### config.mk
export PLATFORM = ihp-sg13g2
export DESIGN_NAME = ipv_burst_scheduler
export DESIGN_NICKNAME = d
export VERILOG_FILES = /design/src/rtl/ipv_burst_scheduler.sv
export SDC_FILE = /design/constraint.sdc
export NUM_CORES = 1
export LEC_CHECK = 0
export ABC_AREA = 1
export ABC_CLOCK_PERIOD_IN_PS = 1200
export BUFFER_PORTS_ARGS = -buffer_cell sg13g2_buf_2
export CAP_MARGIN = 10
export CORE_AREA = 22 22 85 88
export DETAILED_ROUTE_END_ITERATION = 8
export DIE_AREA = 0 0 107 110
export HOLD_SLACK_MARGIN = 0.03
export SLEW_MARGIN = 5
export SYNTH_ARGS = -nofsm -noshare
export SYNTH_HDL_FRONTEND = slang
export SYNTH_SLANG_ARGS = --single-unit
### constraint.sdc
create_clock -name clk -period 1.2 [get_ports clk]
set_clock_uncertainty 0.15 [all_clocks]
set_input_delay 0.12 -clock clk [delete_from_list [all_inputs] [get_ports clk]]
set_output_delay 0.12 -clock clk [all_outputs]
set_load 0.01 [all_outputs]
### src/rtl/ipv_burst_scheduler.sv
// Round-robin burst scheduler sharing one serial IPV reducer among lanes.
// A granted lane streams exactly K beats into the reducer. Each finished
// burst is tagged with its lane id, and the tag is delayed so that it
// emerges together with the reducer's vov result.
module ipv_burst_scheduler #(
    parameter int N_LANES = 4,
    parameter int K       = 4,
    parameter int RED_LAT = 3,
    parameter int GAP     = 0,
    parameter int LW      = (N_LANES > 1) ? $clog2(N_LANES) : 1
) (
    input  logic               clk,
    input  logic               rst_n,
    input  logic [N_LANES-1:0] lane_req,
    input  logic [N_LANES-1:0] lane_bit,
    input  logic               hold,
    output logic [N_LANES-1:0] lane_pop,
    output logic               red_ipv_in,
    output logic               red_valid,
    output logic               res_valid,
    output logic [LW-1:0]      res_lane,
    output logic               busy
);

    localparam int BW = (K > 1) ? $clog2(K) : 1;
    localparam int GW = (GAP > 1) ? $clog2(GAP) : 1;

    typedef enum logic [1:0] {
        ST_IDLE  = 2'd0,
        ST_BURST = 2'd1,
        ST_GAP   = 2'd2
    } state_t;

    state_t                      state_r, state_s;
    logic [LW-1:0]               grant_r, grant_s;
    logic [LW-1:0]               last_grant_r, last_grant_s;
    logic [BW-1:0]               beat_r, beat_s;
    logic [GW-1:0]               gap_cnt_r, gap_cnt_s;
    logic                        push_s;
    logic                        arb_s;
    logic                        start_s;
    logic [LW-1:0]               winner_s;
    logic [RED_LAT-1:0]          tag_v_r;
    logic [RED_LAT-1:0][LW-1:0]  tag_lane_r;

    // First requesting lane strictly after 'last', wrapping; 'last' itself
    // is examined last so a sole requester can win again.
    function automatic logic [LW-1:0] pick_winner(
        input logic [N_LANES-1:0] req,
        input logic [LW-1:0]      last
    );
        logic [LW-1:0] win;
        logic [LW-1:0] idx;
        logic          found;
        win   = last;
        found = 1'b0;
        for (int i = 1; i <= N_LANES; i++) begin
            idx = LW'((int'(last) + i) % N_LANES);
            if (!found && req[idx]) begin
                win   = idx;
                found = 1'b1;
            end else begin
                found = found;
            end
        end
        return win;
    endfunction

    assign winner_s = pick_winner(lane_req, last_grant_r);
    assign start_s  = arb_s && (|lane_req) && !hold;

    // Next-state logic: burst sequencing, gap timing and arbitration points.
    always_comb begin
        state_s      = state_r;
        grant_s      = grant_r;
        last_grant_s = last_grant_r;
        beat_s       = beat_r;
        gap_cnt_s    = gap_cnt_r;
        push_s       = 1'b0;
        arb_s        = 1'b0;
        case (state_r)
            ST_IDLE: begin
                arb_s = 1'b1;
            end
            ST_BURST: begin
                if (beat_r == BW'(K - 1)) begin
                    push_s = 1'b1;
                    beat_s = '0;
                    if (GAP > 0) begin
                        state_s   = ST_GAP;
                        gap_cnt_s = '0;
                    end else begin
                        state_s = ST_IDLE;
                        arb_s   = 1'b1;
                    end
                end else begin
                    beat_s = beat_r + BW'(1);
                end
            end
            ST_GAP: begin
                // The final gap cycle doubles as the arbitration cycle so a
                // waiting lane sees exactly GAP idle beats between bursts.
                if (gap_cnt_r == GW'(GAP - 1)) begin
                    state_s = ST_IDLE;
                    arb_s   = 1'b1;
                end else begin
                    gap_cnt_s = gap_cnt_r + GW'(1);
                end
            end
            default: begin
                state_s = ST_IDLE;
            end
        endcase
        if (start_s) begin
            state_s      = ST_BURST;
            grant_s      = winner_s;
            last_grant_s = winner_s;
            beat_s       = '0;
        end else begin
            grant_s      = grant_r;
            last_grant_s = last_grant_r;
        end
    end

    // Control state registers; lane 0 wins first after reset.
    always_ff @(posedge clk or negedge rst_n) begin
        if (!rst_n) begin
            state_r      <= ST_IDLE;
            grant_r      <= '0;
            last_grant_r <= LW'(N_LANES - 1);
            beat_r       <= '0;
            gap_cnt_r    <= '0;
        end else begin
            state_r      <= state_s;
            grant_r      <= grant_s;
            last_grant_r <= last_grant_s;
            beat_r       <= beat_s;
            gap_cnt_r    <= gap_cnt_s;
        end
    end

    // Tag pipeline: lane id of each finished burst, delayed to meet vov.
    always_ff @(posedge clk or negedge rst_n) begin
        if (!rst_n) begin
            tag_v_r    <= '0;
            tag_lane_r <= '0;
        end else begin
            tag_v_r[0]    <= push_s;
            tag_lane_r[0] <= push_s ? grant_r : LW'(0);
            for (int i = 1; i < RED_LAT; i++) begin
                tag_v_r[i]    <= tag_v_r[i-1];
                tag_lane_r[i] <= tag_lane_r[i-1];
            end
        end
    end

    // Reducer feed: granted lane's head bit, all zero outside a burst.
    always_comb begin
        lane_pop   = '0;
        red_valid  = 1'b0;
        red_ipv_in = 1'b0;
        if (state_r == ST_BURST) begin
            lane_pop[grant_r] = 1'b1;
            red_valid         = 1'b1;
            red_ipv_in        = lane_bit[grant_r];
        end else begin
            lane_pop   = '0;
            red_valid  = 1'b0;
            red_ipv_in = 1'b0;
        end
    end

    assign res_valid = tag_v_r[RED_LAT-1];
    assign res_lane  = tag_lane_r[RED_LAT-1];
    assign busy      = (state_r != ST_IDLE) || (|tag_v_r);

endmodule

* Word level (Yosys, flattened, before mapping)
Index checks and enable logic that the tools add are counted.
Cells by class: add/subtract/negate cells 6, multipliers 0, divide/modulo/power cells 0, $lt $le $gt $ge 6, eq/ne operators 6, shift operators 0, multiplexer cells 35, bitwise gates (word level) 0, reductions and logical operators 17
Operators by type and width (count):
- $mux 2 | 11
- $lt 2x3->1 const B | 5
- $mux 1 | 15
- $bmux 1 s2 | 5
- $add 2x1->2 const B | 3
- $logic_and 1x1->1 | 6
- $ne 3x3->1 const B | 2
- $pmux 2 s3 | 1
- $add 2x2->2 const B | 2
- $eq 2x2->1 const B | 2
- $logic_not 1->1 | 4
- $mux 4 | 1
- $reduce_bool 2->1 | 2
- $reduce_or 4->1 | 1
- $pmux 1 s3 | 1
- $reduce_and 3->1 | 1
- $reduce_or 3->1 | 1
- $demux 1 s2 | 1
- $eq 2x1->1 const B | 1
- $ge 2x1->1 const B | 1
- $logic_not 2->1 | 1
- $ne 2x2->1 const B | 1
- $add 1x1->1 const B | 1
- $logic_or 1x1->1 | 1
Storage, ports and cells: register bits 18, bits in latches 0, bits in writable memories 0, memory bits (read-only) 0, input port bits 11, output and inout port bits 10, word-level logic and storage cells 79, memories kept 0

* Depth between registers and ports, before layout
Gate-level depths: netlist of the first run.
word-level depth 13, depth in mapped cells 11, depth with buffers taken out 11

* Worst setup path after synthesis of the first run
OpenSTA, ideal clock, no wires.
kind register -> register, start register last_grant_r[0], end register last_grant_r[1], library setup time 119 ps, data arrival time 814 ps, data required time 931 ps, slack 117 ps, stages on the path, launching flop included 10, buffers on the path 1, period minus slack after synthesis 1083 ps, cell sequence dfrbpq_1 buf_16 xor2_1 nor2_1 nor2_2 nand2_1 nand2_1 nand3_1 nand2_1 nand2_1
On the way: word-level cells in the longest chain between the ends 13, elaborated cells on any way between the ends 25, classes of those cells 4 x add/sub; 15 x mux; 6 x reduce/logical
Ends and longest elaborated chain:
- start: declaration | RTL line 36 | logic [LW-1:0] last_grant_r, last_grant_s;
- start signal: assignment | RTL line 130 | last_grant_r <= LW'(N_LANES - 1);
- start signal: assignment | RTL line 136 | last_grant_r <= last_grant_s;
- $add 2x1->2 | RTL line 58 | idx = LW'((int'(last) + i) % N_LANES);
- $bmux 1 s2 | RTL line 59 | if (!found && req[idx]) begin
- $mux 1 (not written as such) | RTL line 59
- $mux 1 | RTL line 59
- $logic_not 1->1 | RTL line 59
- $logic_and 1x1->1 | RTL line 59
- $mux 1 | RTL line 59
- $logic_not 1->1 | RTL line 59
- $logic_and 1x1->1 | RTL line 59
- $mux 1 | RTL line 59
- $logic_not 1->1 | RTL line 59
- $logic_and 1x1->1 | RTL line 59
- $mux 2 (*) | RTL line 59
Every way passes the cells marked *; elsewhere a longest branch is shown, timed or not. The select of a mux whose other input is x is not followed. A chain may end at the register's enable or synchronous reset.

* Worst setup path after layout of the first run
start register last_grant_r[0], end register grant_r[1]
On the way: word-level cells in the longest chain between the ends 13, elaborated cells on any way between the ends 25, classes of those cells 4 x add/sub; 15 x mux; 6 x reduce/logical
Ends and longest elaborated chain:
- $add 2x1->2 | RTL line 58
- $bmux 1 s2 | RTL line 59
- $mux 1 (not written as such) | RTL line 59
- $mux 1 | RTL line 59
- $logic_not 1->1 | RTL line 59
- $logic_and 1x1->1 | RTL line 59
- $mux 1 | RTL line 59
- $logic_not 1->1 | RTL line 59
- $logic_and 1x1->1 | RTL line 59
- $mux 1 | RTL line 59
- $logic_not 1->1 | RTL line 59
- $logic_and 1x1->1 | RTL line 59
- $mux 2 (*) | RTL line 59
- end signal: assignment | RTL line 135 | grant_r <= grant_s;
- end: declaration | RTL line 35 | logic [LW-1:0] grant_r, grant_s;
Marked as above.

==> metrics.cfg, run 1 <==
[setup_path]
cp-start-kind=flip-flop
cp_cell_sequence=buf_8, nand2_2, inv_1, nor2_1, nor2_1, nor2_2, nand2_2, nand2_2, nand3_1, a21oi_1
critical_path.most_common_cell=nand2_2
crit_type=reg2reg
crit_fanout=8
cp_data_required_time_ns=1.10
slowest_stage=dfrbpq_2
endpoint_kind=flip-flop
max_stage_delay_ns=0.21
arrival_ns=1.09

[timing]
clock.fmax_mhz=840
finalSetupViolCount=0
fin_crit_sh_pct=99.2
rsz0062_at_grt=true
slew_violations=0
finalWorstSetupSlack_ns=0.00940
max_slew_margin_pct=91.1
tightest_slew_ns=0.222
finalHoldViolations=0
drv_fanout=0
period_needed_ns=1.19

[floorplan]
placeableCoreArea_sq_um=4040
rows=17
fp.dieH_microns=110
tapCellCount=0
dieArea_sq_um=11800
initial_core_util_pct=39.7
die_x_microns=107
io_pins=21

[clocking]
clkLatencyLatePin_ns=0.17
htree_num_levels=2
cts-root-buf=buf_2
cts_buffers=5
tritoncts=built
clk_pin_slew_ns=0.05
cts_buffer_depth=2
clkSinkCount=16

[cells_and_area]
finalNetCount=163
drive_gt1_share_pct=26.7
area_growth_pct=20.7
antenna_cells=0
fillCellCount=243

[synthesis]
ys_ff_latch=16
synthTopCellsByCount=26 x nand2_1, 18 x nor2_1, 16 x dfrbpq_1, 16 x inv_1
synth_seq_area_share_pct=48.9
netlist_area_sq_um=1600
syn-num-nets=125
syn_inst=114
yosysWarnings=1
yosysUniqueCellTypes=22
syn_avg_cell_area_sq_um=14.1
post-synth-top-count-cell=nand2_1
netlist.area_leader.share_pct=48.9
yosys.area.top_type=dfrbpq_1
yosys_most_used_dff=dfrbpq_1
synth.area.top_cells=dfrbpq_1 49%, nand2_1 12%, nor2_1 8.1%

[pwr]
leakagePower_nw=142
p_total_w=0.00230
power_density_nw_per_um2=1190
ir_drop_uv=7220

[outcome]
status=complete, no violations

[drt]
avgViaCountPerCell=5.29
num_vias=794
drt_iter0_markers=32
drc=0
ant_nets=0
wire_per_inst_microns=19.7
wl_microns=2960
drtPass1Iterations=5

[grt]
grt_use_total_pct=3.59
antenna_found_initial=0
grt.metal3_usage_pct=5.16
grt_max_degree=9
grt_pass1_wl_microns=4630
first_global_vias=787
gr-total-overflow=0
gr-usage-metal4_pct=0
gr-max-usage-layer=Metal2
grtUsagemetal2_pct=9.68

[flow_run]
drv_cap=0

[placement]
gpl.final_weighted_congestion=0.453
dp_hpwl_microns=2230
dpl_worst_slack_ns=-0.00396
placement.io_buffers=20

[hold_path]
hp-class=reg2reg

==> layer usage <==
| layer | wire length [microns] | share of wire (%) |
|---|---|---|
| Metal5 | 0 | 0 |
| Metal4 | 55 | 1.9 |
| Metal3 | 1060 | 36 |
| Metal2 | 1840 | 62 |
==> where the power goes <==
group / switching, W / total (W) / internal (W)
Sequential: 0.0000916 / 0.00113 / 0.00103
Clock: 0.000106 / 0.000189 / 0.0000822
Combinational: 0.000553 / 0.000981 / 0.000428
==> final timing paths <==
path,startpoint,endpoint,slack [ns],depth (start not counted)
max in group asynchronous,rst_n,tag_lane_r[3]$_DFF_PN0_,0.27,3
setup reg to reg,last_grant_r[0]$_DFFE_PN1P_,grant_r[1]$_DFFE_PN0P_,0.009,10
min in group asynchronous,rst_n,res_lane[0]$_DFF_PN0_,0.34,2
setup / recovery,last_grant_r[0]$_DFFE_PN1P_,grant_r[1]$_DFFE_PN0P_,0.009,10
hold / removal,tag_lane_r[3]$_DFF_PN0_,res_lane[1]$_DFF_PN0_,0.05,0
hold reg to reg,tag_lane_r[3]$_DFF_PN0_,res_lane[1]$_DFF_PN0_,0.05,0
==> registers in the layout, indices dropped and copies added (netlist names) <==
signal	flops
beat_r	2
tag_v_r	3
state_r	1
last_grant_r	2
tag_lane_r	4
res_lane	2
grant_r	2
==> worst max-delay path: cells and delay by family (launching register included) <==
family          cells  cell delay (ns)
compound gates      1             0.10
buf+inv             2             0.13
simple gates        7             0.49
flops               1             0.21
==> layout make-up <==
type	count	area (sq um)	share of cell area, %
Timing Repair Buffer	35	328	17.0
Inverter	16	88.9	4.59
Sequential cell	16	789	40.8
Multi-Input combinational cell	78	684	35.3
Clock buffer	5	45.4	2.34
==> what timing repair did <==
action                     CTS  global route
hold buffers                 2             0
setup endpoints to repair    2             5
pin swaps                    0             5
setup buffers                1             4
hold endpoints to repair     2             0
resized for setup            0            10
==> layout by cell type (no fill, tap or decap), drive strengths merged <==
master       count
buf             38
or4              1
nor2            19
nand2           28
nand2b           3
and3             2
inv             16
a21oi            5
nand4            1
and2             2
o21ai            4
dfrbpq          16
nor3             3
a221oi           1
xor2             1
nor4             1
nor2b            1
dlygate4sd3      2
xnor2            1
nand3            5
==> logic make-up after synthesis <==
kind of cell / synth area share [%]
flops: 48.9
compound gates: 6.00
xor+xnor: 1.81
buf+inv: 9.62
simple gates: 33.7
==> through the flow <==
stage / std cells / setup TNS, ns / area (sq um) / hold slack (ns) / util [%]
final: 150 / 0 / 1940 / 0.0483 / 47.9
after global routing: 150 / -0.307 / 1940 / 0.0508 / 47.9
after global placement: 138 / -0.0133 / 1790 / 0.0359 / 44.4
after floorplan: 114 / 0 / 1600 / 0.0336 / -
after CTS: 146 / 0 / 1880 / 0.0495 / 46.5
after detailed placement: 138 / -0.00396 / 1790 / 0.0356 / 44.4
No activity file was read; power rests on OpenSTA's default activity.
==> inputs of run 2 (changes only) <==
--- a/config.mk
+++ b/config.mk
@@ -13,6 +13,7 @@
 export DETAILED_ROUTE_END_ITERATION = 8
 export DIE_AREA = 0 0 107 110
 export HOLD_SLACK_MARGIN = 0.03
+export PLACE_DENSITY = 0.6
 export SLEW_MARGIN = 5
 export SYNTH_ARGS = -nofsm -noshare
 export SYNTH_HDL_FRONTEND = slang
==> run 2 against run 1 <==
Effect of this change:
- flip-flop and latch count unchanged
- sequential share of layout area is 0.29 points higher
- wire length fell by 5.0%
- sequential power about the same
- power down 2.3%
- utilization is 0.45 points lower
- worst hold slack got worse by 0.00059 ns
- clock power rose by 3%
- largest cell class unchanged
- highest routed layer unchanged
==> metrics.cfg, run 2 (synthesis gave the netlist of run 1 again) <==
[outcome]
status=complete, no violations  ; unchanged

[drt]
drtPass1Iterations=4  ; was 5
wire_per_inst_microns=18.7  ; was 19.7 microns
num_vias=749  ; was 794
avgViaCountPerCell=4.99  ; was 5.29
wl_microns=2810  ; was 2960 microns
ant_nets=0  ; unchanged
drc=0  ; unchanged
drt_iter0_markers=34  ; was 32

[pwr]
power_density_nw_per_um2=1170  ; was 1190 nW/um^2
leakagePower_nw=139  ; was 142 nW
ir_drop_uv=7610  ; was 7220 uV
p_total_w=0.00224  ; was 0.00230 W

[placement]
dp_hpwl_microns=2260  ; was 2230 microns
gpl.final_weighted_congestion=0.538  ; was 0.453
placed_area_sq_um=1800  ; was 1790 sq um
dpl.cell_count=141  ; was 138
placement.io_buffers=20  ; unchanged

[timing]
rsz0062_at_grt=true  ; unchanged
fin_crit_sh_pct=99.1  ; was 99.2%
max_slew_margin_pct=94.4  ; was 91.1%
finalHoldViolations=0  ; unchanged
tightest_slew_ns=0.140  ; was 0.222 ns
fin_setup_tns_ns=0  ; unchanged
period_needed_ns=1.19  ; about the same
finalSetupViolCount=0  ; unchanged
slew_violations=0  ; unchanged
drv_fanout=0  ; unchanged
clock.fmax_mhz=841  ; was 840 MHz

[setup_path]
crit_fanout=7  ; was 8
r2r_cells=10  ; unchanged
cp-start-kind=flip-flop  ; unchanged
arrival_ns=1.10  ; was 1.09 ns
cp_data_required_time_ns=1.11  ; was 1.10 ns
path_delay_family=simple AND/OR/NAND/NOR gates  ; unchanged
r2r_setup_slack_ns=0.01  ; was 0.009 ns
max_stage_delay_ns=0.22  ; was 0.21 ns
worstReg2RegStart=last_grant_r[0]$_DFFE_PN1P_  ; unchanged
critical_path.most_common_cell=nand2_1  ; was nand2_2
cp_cell_sequence=buf_2, nor2_1, nor2_1, nand2_1, nand2_2, o21ai_1, nand2_1, nand2_1, nand2_1, nand2_1  ; was buf_8, nand2_2, inv_1, nor2_1, nor2_1, nor2_2, nand2_2, nand2_2, nand3_1, a21oi_1
endpoint_kind=flip-flop  ; unchanged
r2r_end=grant_r[0]$_DFFE_PN0P_  ; was grant_r[1]$_DFFE_PN0P_
crit_buf_inv=1  ; was 2
slowest_stage=dfrbpq_2  ; unchanged
crit_type=reg2reg  ; unchanged

[clocking]
tritoncts=built  ; unchanged
htree_num_levels=2  ; unchanged
cts_buffer_depth=2  ; unchanged
cts-root-buf=buf_2  ; unchanged
cts_buffers=5  ; unchanged
clk_pin_slew_ns=0.05  ; about the same
clkSinkCount=16  ; unchanged
clkLatencyLatePin_ns=0.18  ; was 0.17 ns

[grt]
gr-total-overflow=0  ; unchanged
grt_pass1_wl_microns=4460  ; was 4630 microns
antenna_found_initial=0  ; unchanged
grt_use_total_pct=3.52  ; was 3.59%
grt_max_degree=9  ; unchanged
first_global_vias=763  ; was 787

[cells_and_area]
area_growth_pct=19.6  ; was 20.7%
antenna_cells=0  ; unchanged
drive_gt1_share_pct=25.3  ; was 26.7%
mostFrequentLayoutCell=buf_2  ; unchanged
largest_register=tag_lane_r  ; unchanged
finalNetCount=163  ; unchanged
top_regs=tag_lane_r x4, tag_v_r x3  ; unchanged
design_area_sq_um=1920  ; was 1940 sq um
fin_cells=150  ; unchanged
largest_reg_flops=4  ; unchanged
layout_common_cells=28 x buf_2, 24 x nand2_1, 16 x inv_1, 15 x nor2_1, 14 x dfrbpq_1  ; was 27 x buf_2, 23 x nand2_1, 16 x nor2_1, 15 x inv_1, 13 x dfrbpq_1

[floorplan]
dieArea_sq_um=11800  ; unchanged
io_pins=21  ; unchanged
fp.dieH_microns=110  ; unchanged
rows=17  ; unchanged
die_x_microns=107  ; unchanged
placeableCoreArea_sq_um=4040  ; unchanged
initial_core_util_pct=39.7  ; unchanged
tapCellCount=0  ; unchanged

[hold_path]
whs_endpoint=res_lane[0]$_DFF_PN0_  ; was res_lane[1]$_DFF_PN0_
worstHoldStart=tag_lane_r[2]$_DFF_PN0_  ; was tag_lane_r[3]$_DFF_PN0_
hp-class=reg2reg  ; unchanged
hold_depth=0  ; unchanged

[flow_run]
drv_cap=0  ; unchanged

==> run 2: cell types whose count changed in the layout (fill, tap and decap cells not counted) <==
cell,before,now
dfrbpq_2,3,2
nand2_1,23,24
inv_1,15,16
dfrbpq_1,13,14
nand2_2,5,4
nor2_1,16,15
inv_2,1,0
nor2_2,3,4
buf_8,1,0
buf_2,27,28
==> run 2: worst reg2reg max path: cells and delay by family, from the launching register on <==
kind                   cells  stage delay [ns]
DFF                        1             0.22
buffers and inverters      1             0.10
and+or+nand+nor            8             0.49
AOI/OAI and AO/OA          1             0.11
==> run 2: metal layers <==
layer	wire length (microns)	vias to the layer above	track usage [%]
Metal4	21	0	0
Metal1	-	442	-
Metal3	1190	8	5.80
Metal5	0	-	0
Metal2	1600	299	8.58
==> run 2: cell type report <==
type | count | area [sq um]
fillers | 261 | 2120
flip-flops and latches | 16 | 787
multi-input cells | 78 | 684
repair buffers | 35 | 314
inverters | 16 | 87.1
clock buffers | 5 | 45.4
==> run 2: metrics by stage <==
stage / setup slack (ns) / hold WS [ns] / util [%]
after floorplan: 0.117 / 0.0336 / -
after global placement: -0.00176 / 0.0345 / 44.5
after global routing: -0.0689 / 0.0556 / 47.5
final: 0.0108 / 0.0477 / 47.5
after CTS: 0.000406 / 0.0502 / 46.7
after detailed placement: -0.0601 / 0.0358 / 44.5
==> run 2: worst max-delay path by stage <==
stage	startpoint	endpoint	slack, ns	cells past startpoint
floorplan	last_grant_r[0]$_DFFE_PN1P_	last_grant_r[1]$_DFFE_PN1P_	0.12	9
detailed placement	last_grant_r[0]$_DFFE_PN1P_	grant_r[0]$_DFFE_PN0P_	-0.06	10
global route	last_grant_r[0]$_DFFE_PN1P_	grant_r[0]$_DFFE_PN0P_	-0.07	10
finish	last_grant_r[0]$_DFFE_PN1P_	grant_r[0]$_DFFE_PN0P_	0.01	10
CTS	last_grant_r[0]$_DFFE_PN1P_	grant_r[1]$_DFFE_PN0P_	0.0004	10
global placement	last_grant_r[0]$_DFFE_PN1P_	grant_r[0]$_DFFE_PN0P_	-0.002	10
==> run 2: what timing repair did <==
| item | CTS | global route |
|---|---|---|
| pin swaps | 0 | 3 |
| setup buffers | 0 | 2 |
| resized for setup | 3 | 6 |
| hold buffers | 2 | 0 |
| setup endpoints to repair | 4 | 5 |
| endpoints found under the hold margin | 5 | 0 |
==> run 2: report_power, final <==
part	switching, W	internal [W]	total [W]
logic	0.000503	0.000400	0.000903
registers	0.000113	0.00103	0.00114
clock network	0.000113	0.0000824	0.000195
==> inputs of run 3 (changes only) <==
--- a/config.mk
+++ b/config.mk
@@ -12,7 +12,8 @@
 export CORE_AREA = 22 22 85 88
 export DETAILED_ROUTE_END_ITERATION = 8
 export DIE_AREA = 0 0 107 110
-export HOLD_SLACK_MARGIN = 0.03
+export GPL_TIMING_DRIVEN = 0
+export HOLD_SLACK_MARGIN = 0.1
 export PLACE_DENSITY = 0.6
 export SLEW_MARGIN = 5
 export SYNTH_ARGS = -nofsm -noshare
==> run 3 against run 2 <==
Effect of this change:
- the run now ends with negative setup slack unresolved
- critical path type unchanged
- critical endpoint is now last_grant_r[1]$_DFFE_PN1P_
- worst hold slack better by 0.11 ns
- highest routed layer unchanged
- flip-flop and latch count stayed put
- design area is 13% higher
- first-iteration DRC count is 62% higher
- global-route usage is 0.34 points higher
==> metrics.cfg, run 3 (synthesis gave the netlist of run 1 again) <==
[floorplan]
fp.dieH_microns=110  ; unchanged
placeableCoreArea_sq_um=4040  ; unchanged
tapCellCount=0  ; unchanged
rows=17  ; unchanged
die_x_microns=107  ; unchanged
initial_core_util_pct=39.7  ; unchanged
dieArea_sq_um=11800  ; unchanged
io_pins=21  ; unchanged

[cells_and_area]
drive_gt1_share_pct=32.5  ; was 25.3%
area_growth_pct=34.7  ; was 19.6%
multi_input_area_sq_um=719  ; was 684 sq um
largest_reg_flops=4  ; unchanged
top_regs=tag_lane_r x4, tag_v_r x3  ; unchanged
register_area_sq_um=789  ; was 787 sq um
finalNetCount=170  ; was 163
fin_cells=157  ; was 150
largest_register=tag_lane_r  ; unchanged
design_area_sq_um=2160  ; was 1920 sq um
mostFrequentLayoutCell=buf_2  ; unchanged
fillCellCount=237  ; was 261
antenna_cells=0  ; unchanged
layout_common_cells=26 x buf_2, 21 x nand2_1, 14 x inv_1, 13 x dfrbpq_1, 10 x nor2_1  ; was 28 x buf_2, 24 x nand2_1, 16 x inv_1, 15 x nor2_1, 14 x dfrbpq_1

[pwr]
seqPwrFrac_pct=44.9  ; was 51.0%
comb_power_share_pct=47.4  ; was 40.3%
p_clk_share_pct=7.8  ; was 8.7%
switchingPower_w=0.000798  ; was 0.000728 W
power_density_nw_per_um2=1170  ; about the same
switching_share_pct=31.6  ; was 32.5%
leakagePower_nw=131  ; was 139 nW
internal-power_w=0.00173  ; was 0.00151 W
ir_drop_uv=6510  ; was 7610 uV

[setup_path]
path_delay_family=simple AND/OR/NAND/NOR gates  ; unchanged
cp-start-kind=flip-flop  ; unchanged
crit_buf_inv=2  ; was 1
arrival_ns=1.16  ; was 1.10 ns
crit_fanout=8  ; was 7
critical_path.most_common_cell=nand2_1  ; unchanged
max_stage_delay_ns=0.22  ; about the same
cp_data_required_time_ns=1.12  ; was 1.11 ns
crit_type=reg2reg  ; unchanged
endpoint_kind=flip-flop  ; unchanged
slowest_stage=dfrbpq_2  ; unchanged
cp_cell_sequence=buf_16, buf_16, xor2_1, nor2_2, nor2_2, nand2_1, nand2_1, nand3_1, nand2_1, nand2_1  ; was buf_2, nor2_1, nor2_1, nand2_1, nand2_2, o21ai_1, nand2_1, nand2_1, nand2_1, nand2_1

[timing]
rsz0062_at_grt=true  ; unchanged
finalWorstSetupSlack_ns=-0.0333  ; was 0.0108 ns
fin_crit_sh_pct=103  ; was 99.1%
drv_fanout=0  ; unchanged
finalSetupViolCount=3  ; was 0
max_slew_margin_pct=90.8  ; was 94.4%
finalHoldViolations=0  ; unchanged
slew_violations=0  ; unchanged
period_needed_ns=1.23  ; was 1.19 ns
clock.fmax_mhz=811  ; was 841 MHz
tightest_slew_ns=0.230  ; was 0.140 ns

[clocking]
htree_num_levels=2  ; unchanged
tritoncts=built  ; unchanged
clk_pin_slew_ns=0.05  ; about the same
cts_buffers=5  ; unchanged
cts_buffer_depth=2  ; unchanged
clkLatencyLatePin_ns=0.18  ; about the same
clkSinkCount=16  ; unchanged
cts-root-buf=buf_2  ; unchanged

[drt]
drtPass1Iterations=4  ; unchanged
wl_microns=2970  ; was 2810 microns
ant_nets=0  ; unchanged
drt_iter0_markers=55  ; was 34
wire_per_inst_microns=18.9  ; was 18.7 microns
avgViaCountPerCell=5.26  ; was 4.99
num_vias=826  ; was 749
drc=0  ; unchanged

[grt]
gr-total-overflow=0  ; unchanged
grtUsagemetal2_pct=9.35  ; was 8.58%
grt_max_degree=9  ; unchanged
first_global_vias=854  ; was 763
antenna_found_initial=0  ; unchanged
grt_pass1_wl_microns=4840  ; was 4460 microns
grt.metal3_usage_pct=6.40  ; was 5.80%
gr-max-usage-layer=Metal2  ; unchanged
grt_use_total_pct=3.86  ; was 3.52%
gr-usage-metal4_pct=0  ; unchanged

[outcome]
status=finished, violations left  ; was complete, no violations
violations=negative setup slack

[placement]
dp_hpwl_microns=2220  ; was 2260 microns
dpl.cell_count=138  ; was 141
gpl.final_weighted_congestion=0.538  ; about the same
placed_area_sq_um=1810  ; was 1800 sq um
placement.io_buffers=20  ; unchanged

[flow_run]
drv_cap=0  ; unchanged

[hold_path]
hp-class=in2reg  ; was reg2reg

run 3: repair_timing:
action / CTS / global route
setup buffers: 3 / 3
pin swaps: 4 / 13
endpoints found under the hold margin: 8 / 0
hold buffers: 9 / 0
gates resized for setup: 11 / 16
setup endpoints to repair: 5 / 14
run 3: layout make-up:
type	count	share of cell area, %
buffer	3	2.77
timing repair buffer	39	21.2
multi-input combinational	78	33.2
inverter	16	4.20
sequential	16	36.5
clock buffer	5	2.10
run 3: through the flow:
step	utilization [%]	setup slack (ns)	total power, W	hold slack [ns]	TNS [ns]
2_1_floorplan	-	0.117	0.00176	0.0336	0
3_3_place_gp	44.2	0.0371	0.00200	0.0351	0
3_5_place_dp	44.9	-0.199	0.00203	0.0363	-0.674
4_1_cts	51.3	0.000465	0.00241	0.109	0
5_1_grt	53.5	-0.0905	0.00270	0.171	-0.308
6_report	53.5	-0.0333	0.00253	0.155	-0.0706
run 3: worst register-to-register path: cells and delay by family (launching register included):
| kind | cells | stage delay (ns) |
|---|---|---|
| flops | 1 | 0.22 |
| buf+inv | 2 | 0.15 |
| xor+xnor | 1 | 0.15 |
| simple gates | 7 | 0.46 |
run 3: path summary, 6_finish.rpt:
path | from | to | slack, ns | cells after the start
min reg2reg | grant_r[0]$_DFFE_PN0P_ | grant_r[0]$_DFFE_PN0P_ | 0.17 | 2
min in group asynchronous | rst_n | res_lane[1]$_DFF_PN0_ | 0.32 | 2
max in group asynchronous | rst_n | tag_v_r[0]$_DFF_PN0_ | 0.10 | 4
max reg2reg | last_grant_r[0]$_DFFE_PN1P_ | last_grant_r[1]$_DFFE_PN1P_ | -0.03 | 10
min | hold | grant_r[0]$_DFFE_PN0P_ | 0.16 | 6
max | last_grant_r[0]$_DFFE_PN1P_ | last_grant_r[1]$_DFFE_PN1P_ | -0.03 | 10
run 3: layer usage:
layer | share of wire (%) | wire, microns
Metal5 | 0 | 0
Metal4 | 0.77 | 23
Metal3 | 45 | 1340
Metal2 | 54 | 1610
run 3: power by group through the flow:
stage          sequential, W  combinational [W]  clock (W)
2_1_floorplan        0.00111           0.000648          0
3_3_place_gp         0.00113           0.000871          0
3_5_place_dp         0.00113           0.000904          0
4_1_cts              0.00112            0.00109   0.000201
5_1_grt              0.00116            0.00132   0.000225
6_report             0.00113            0.00120   0.000196
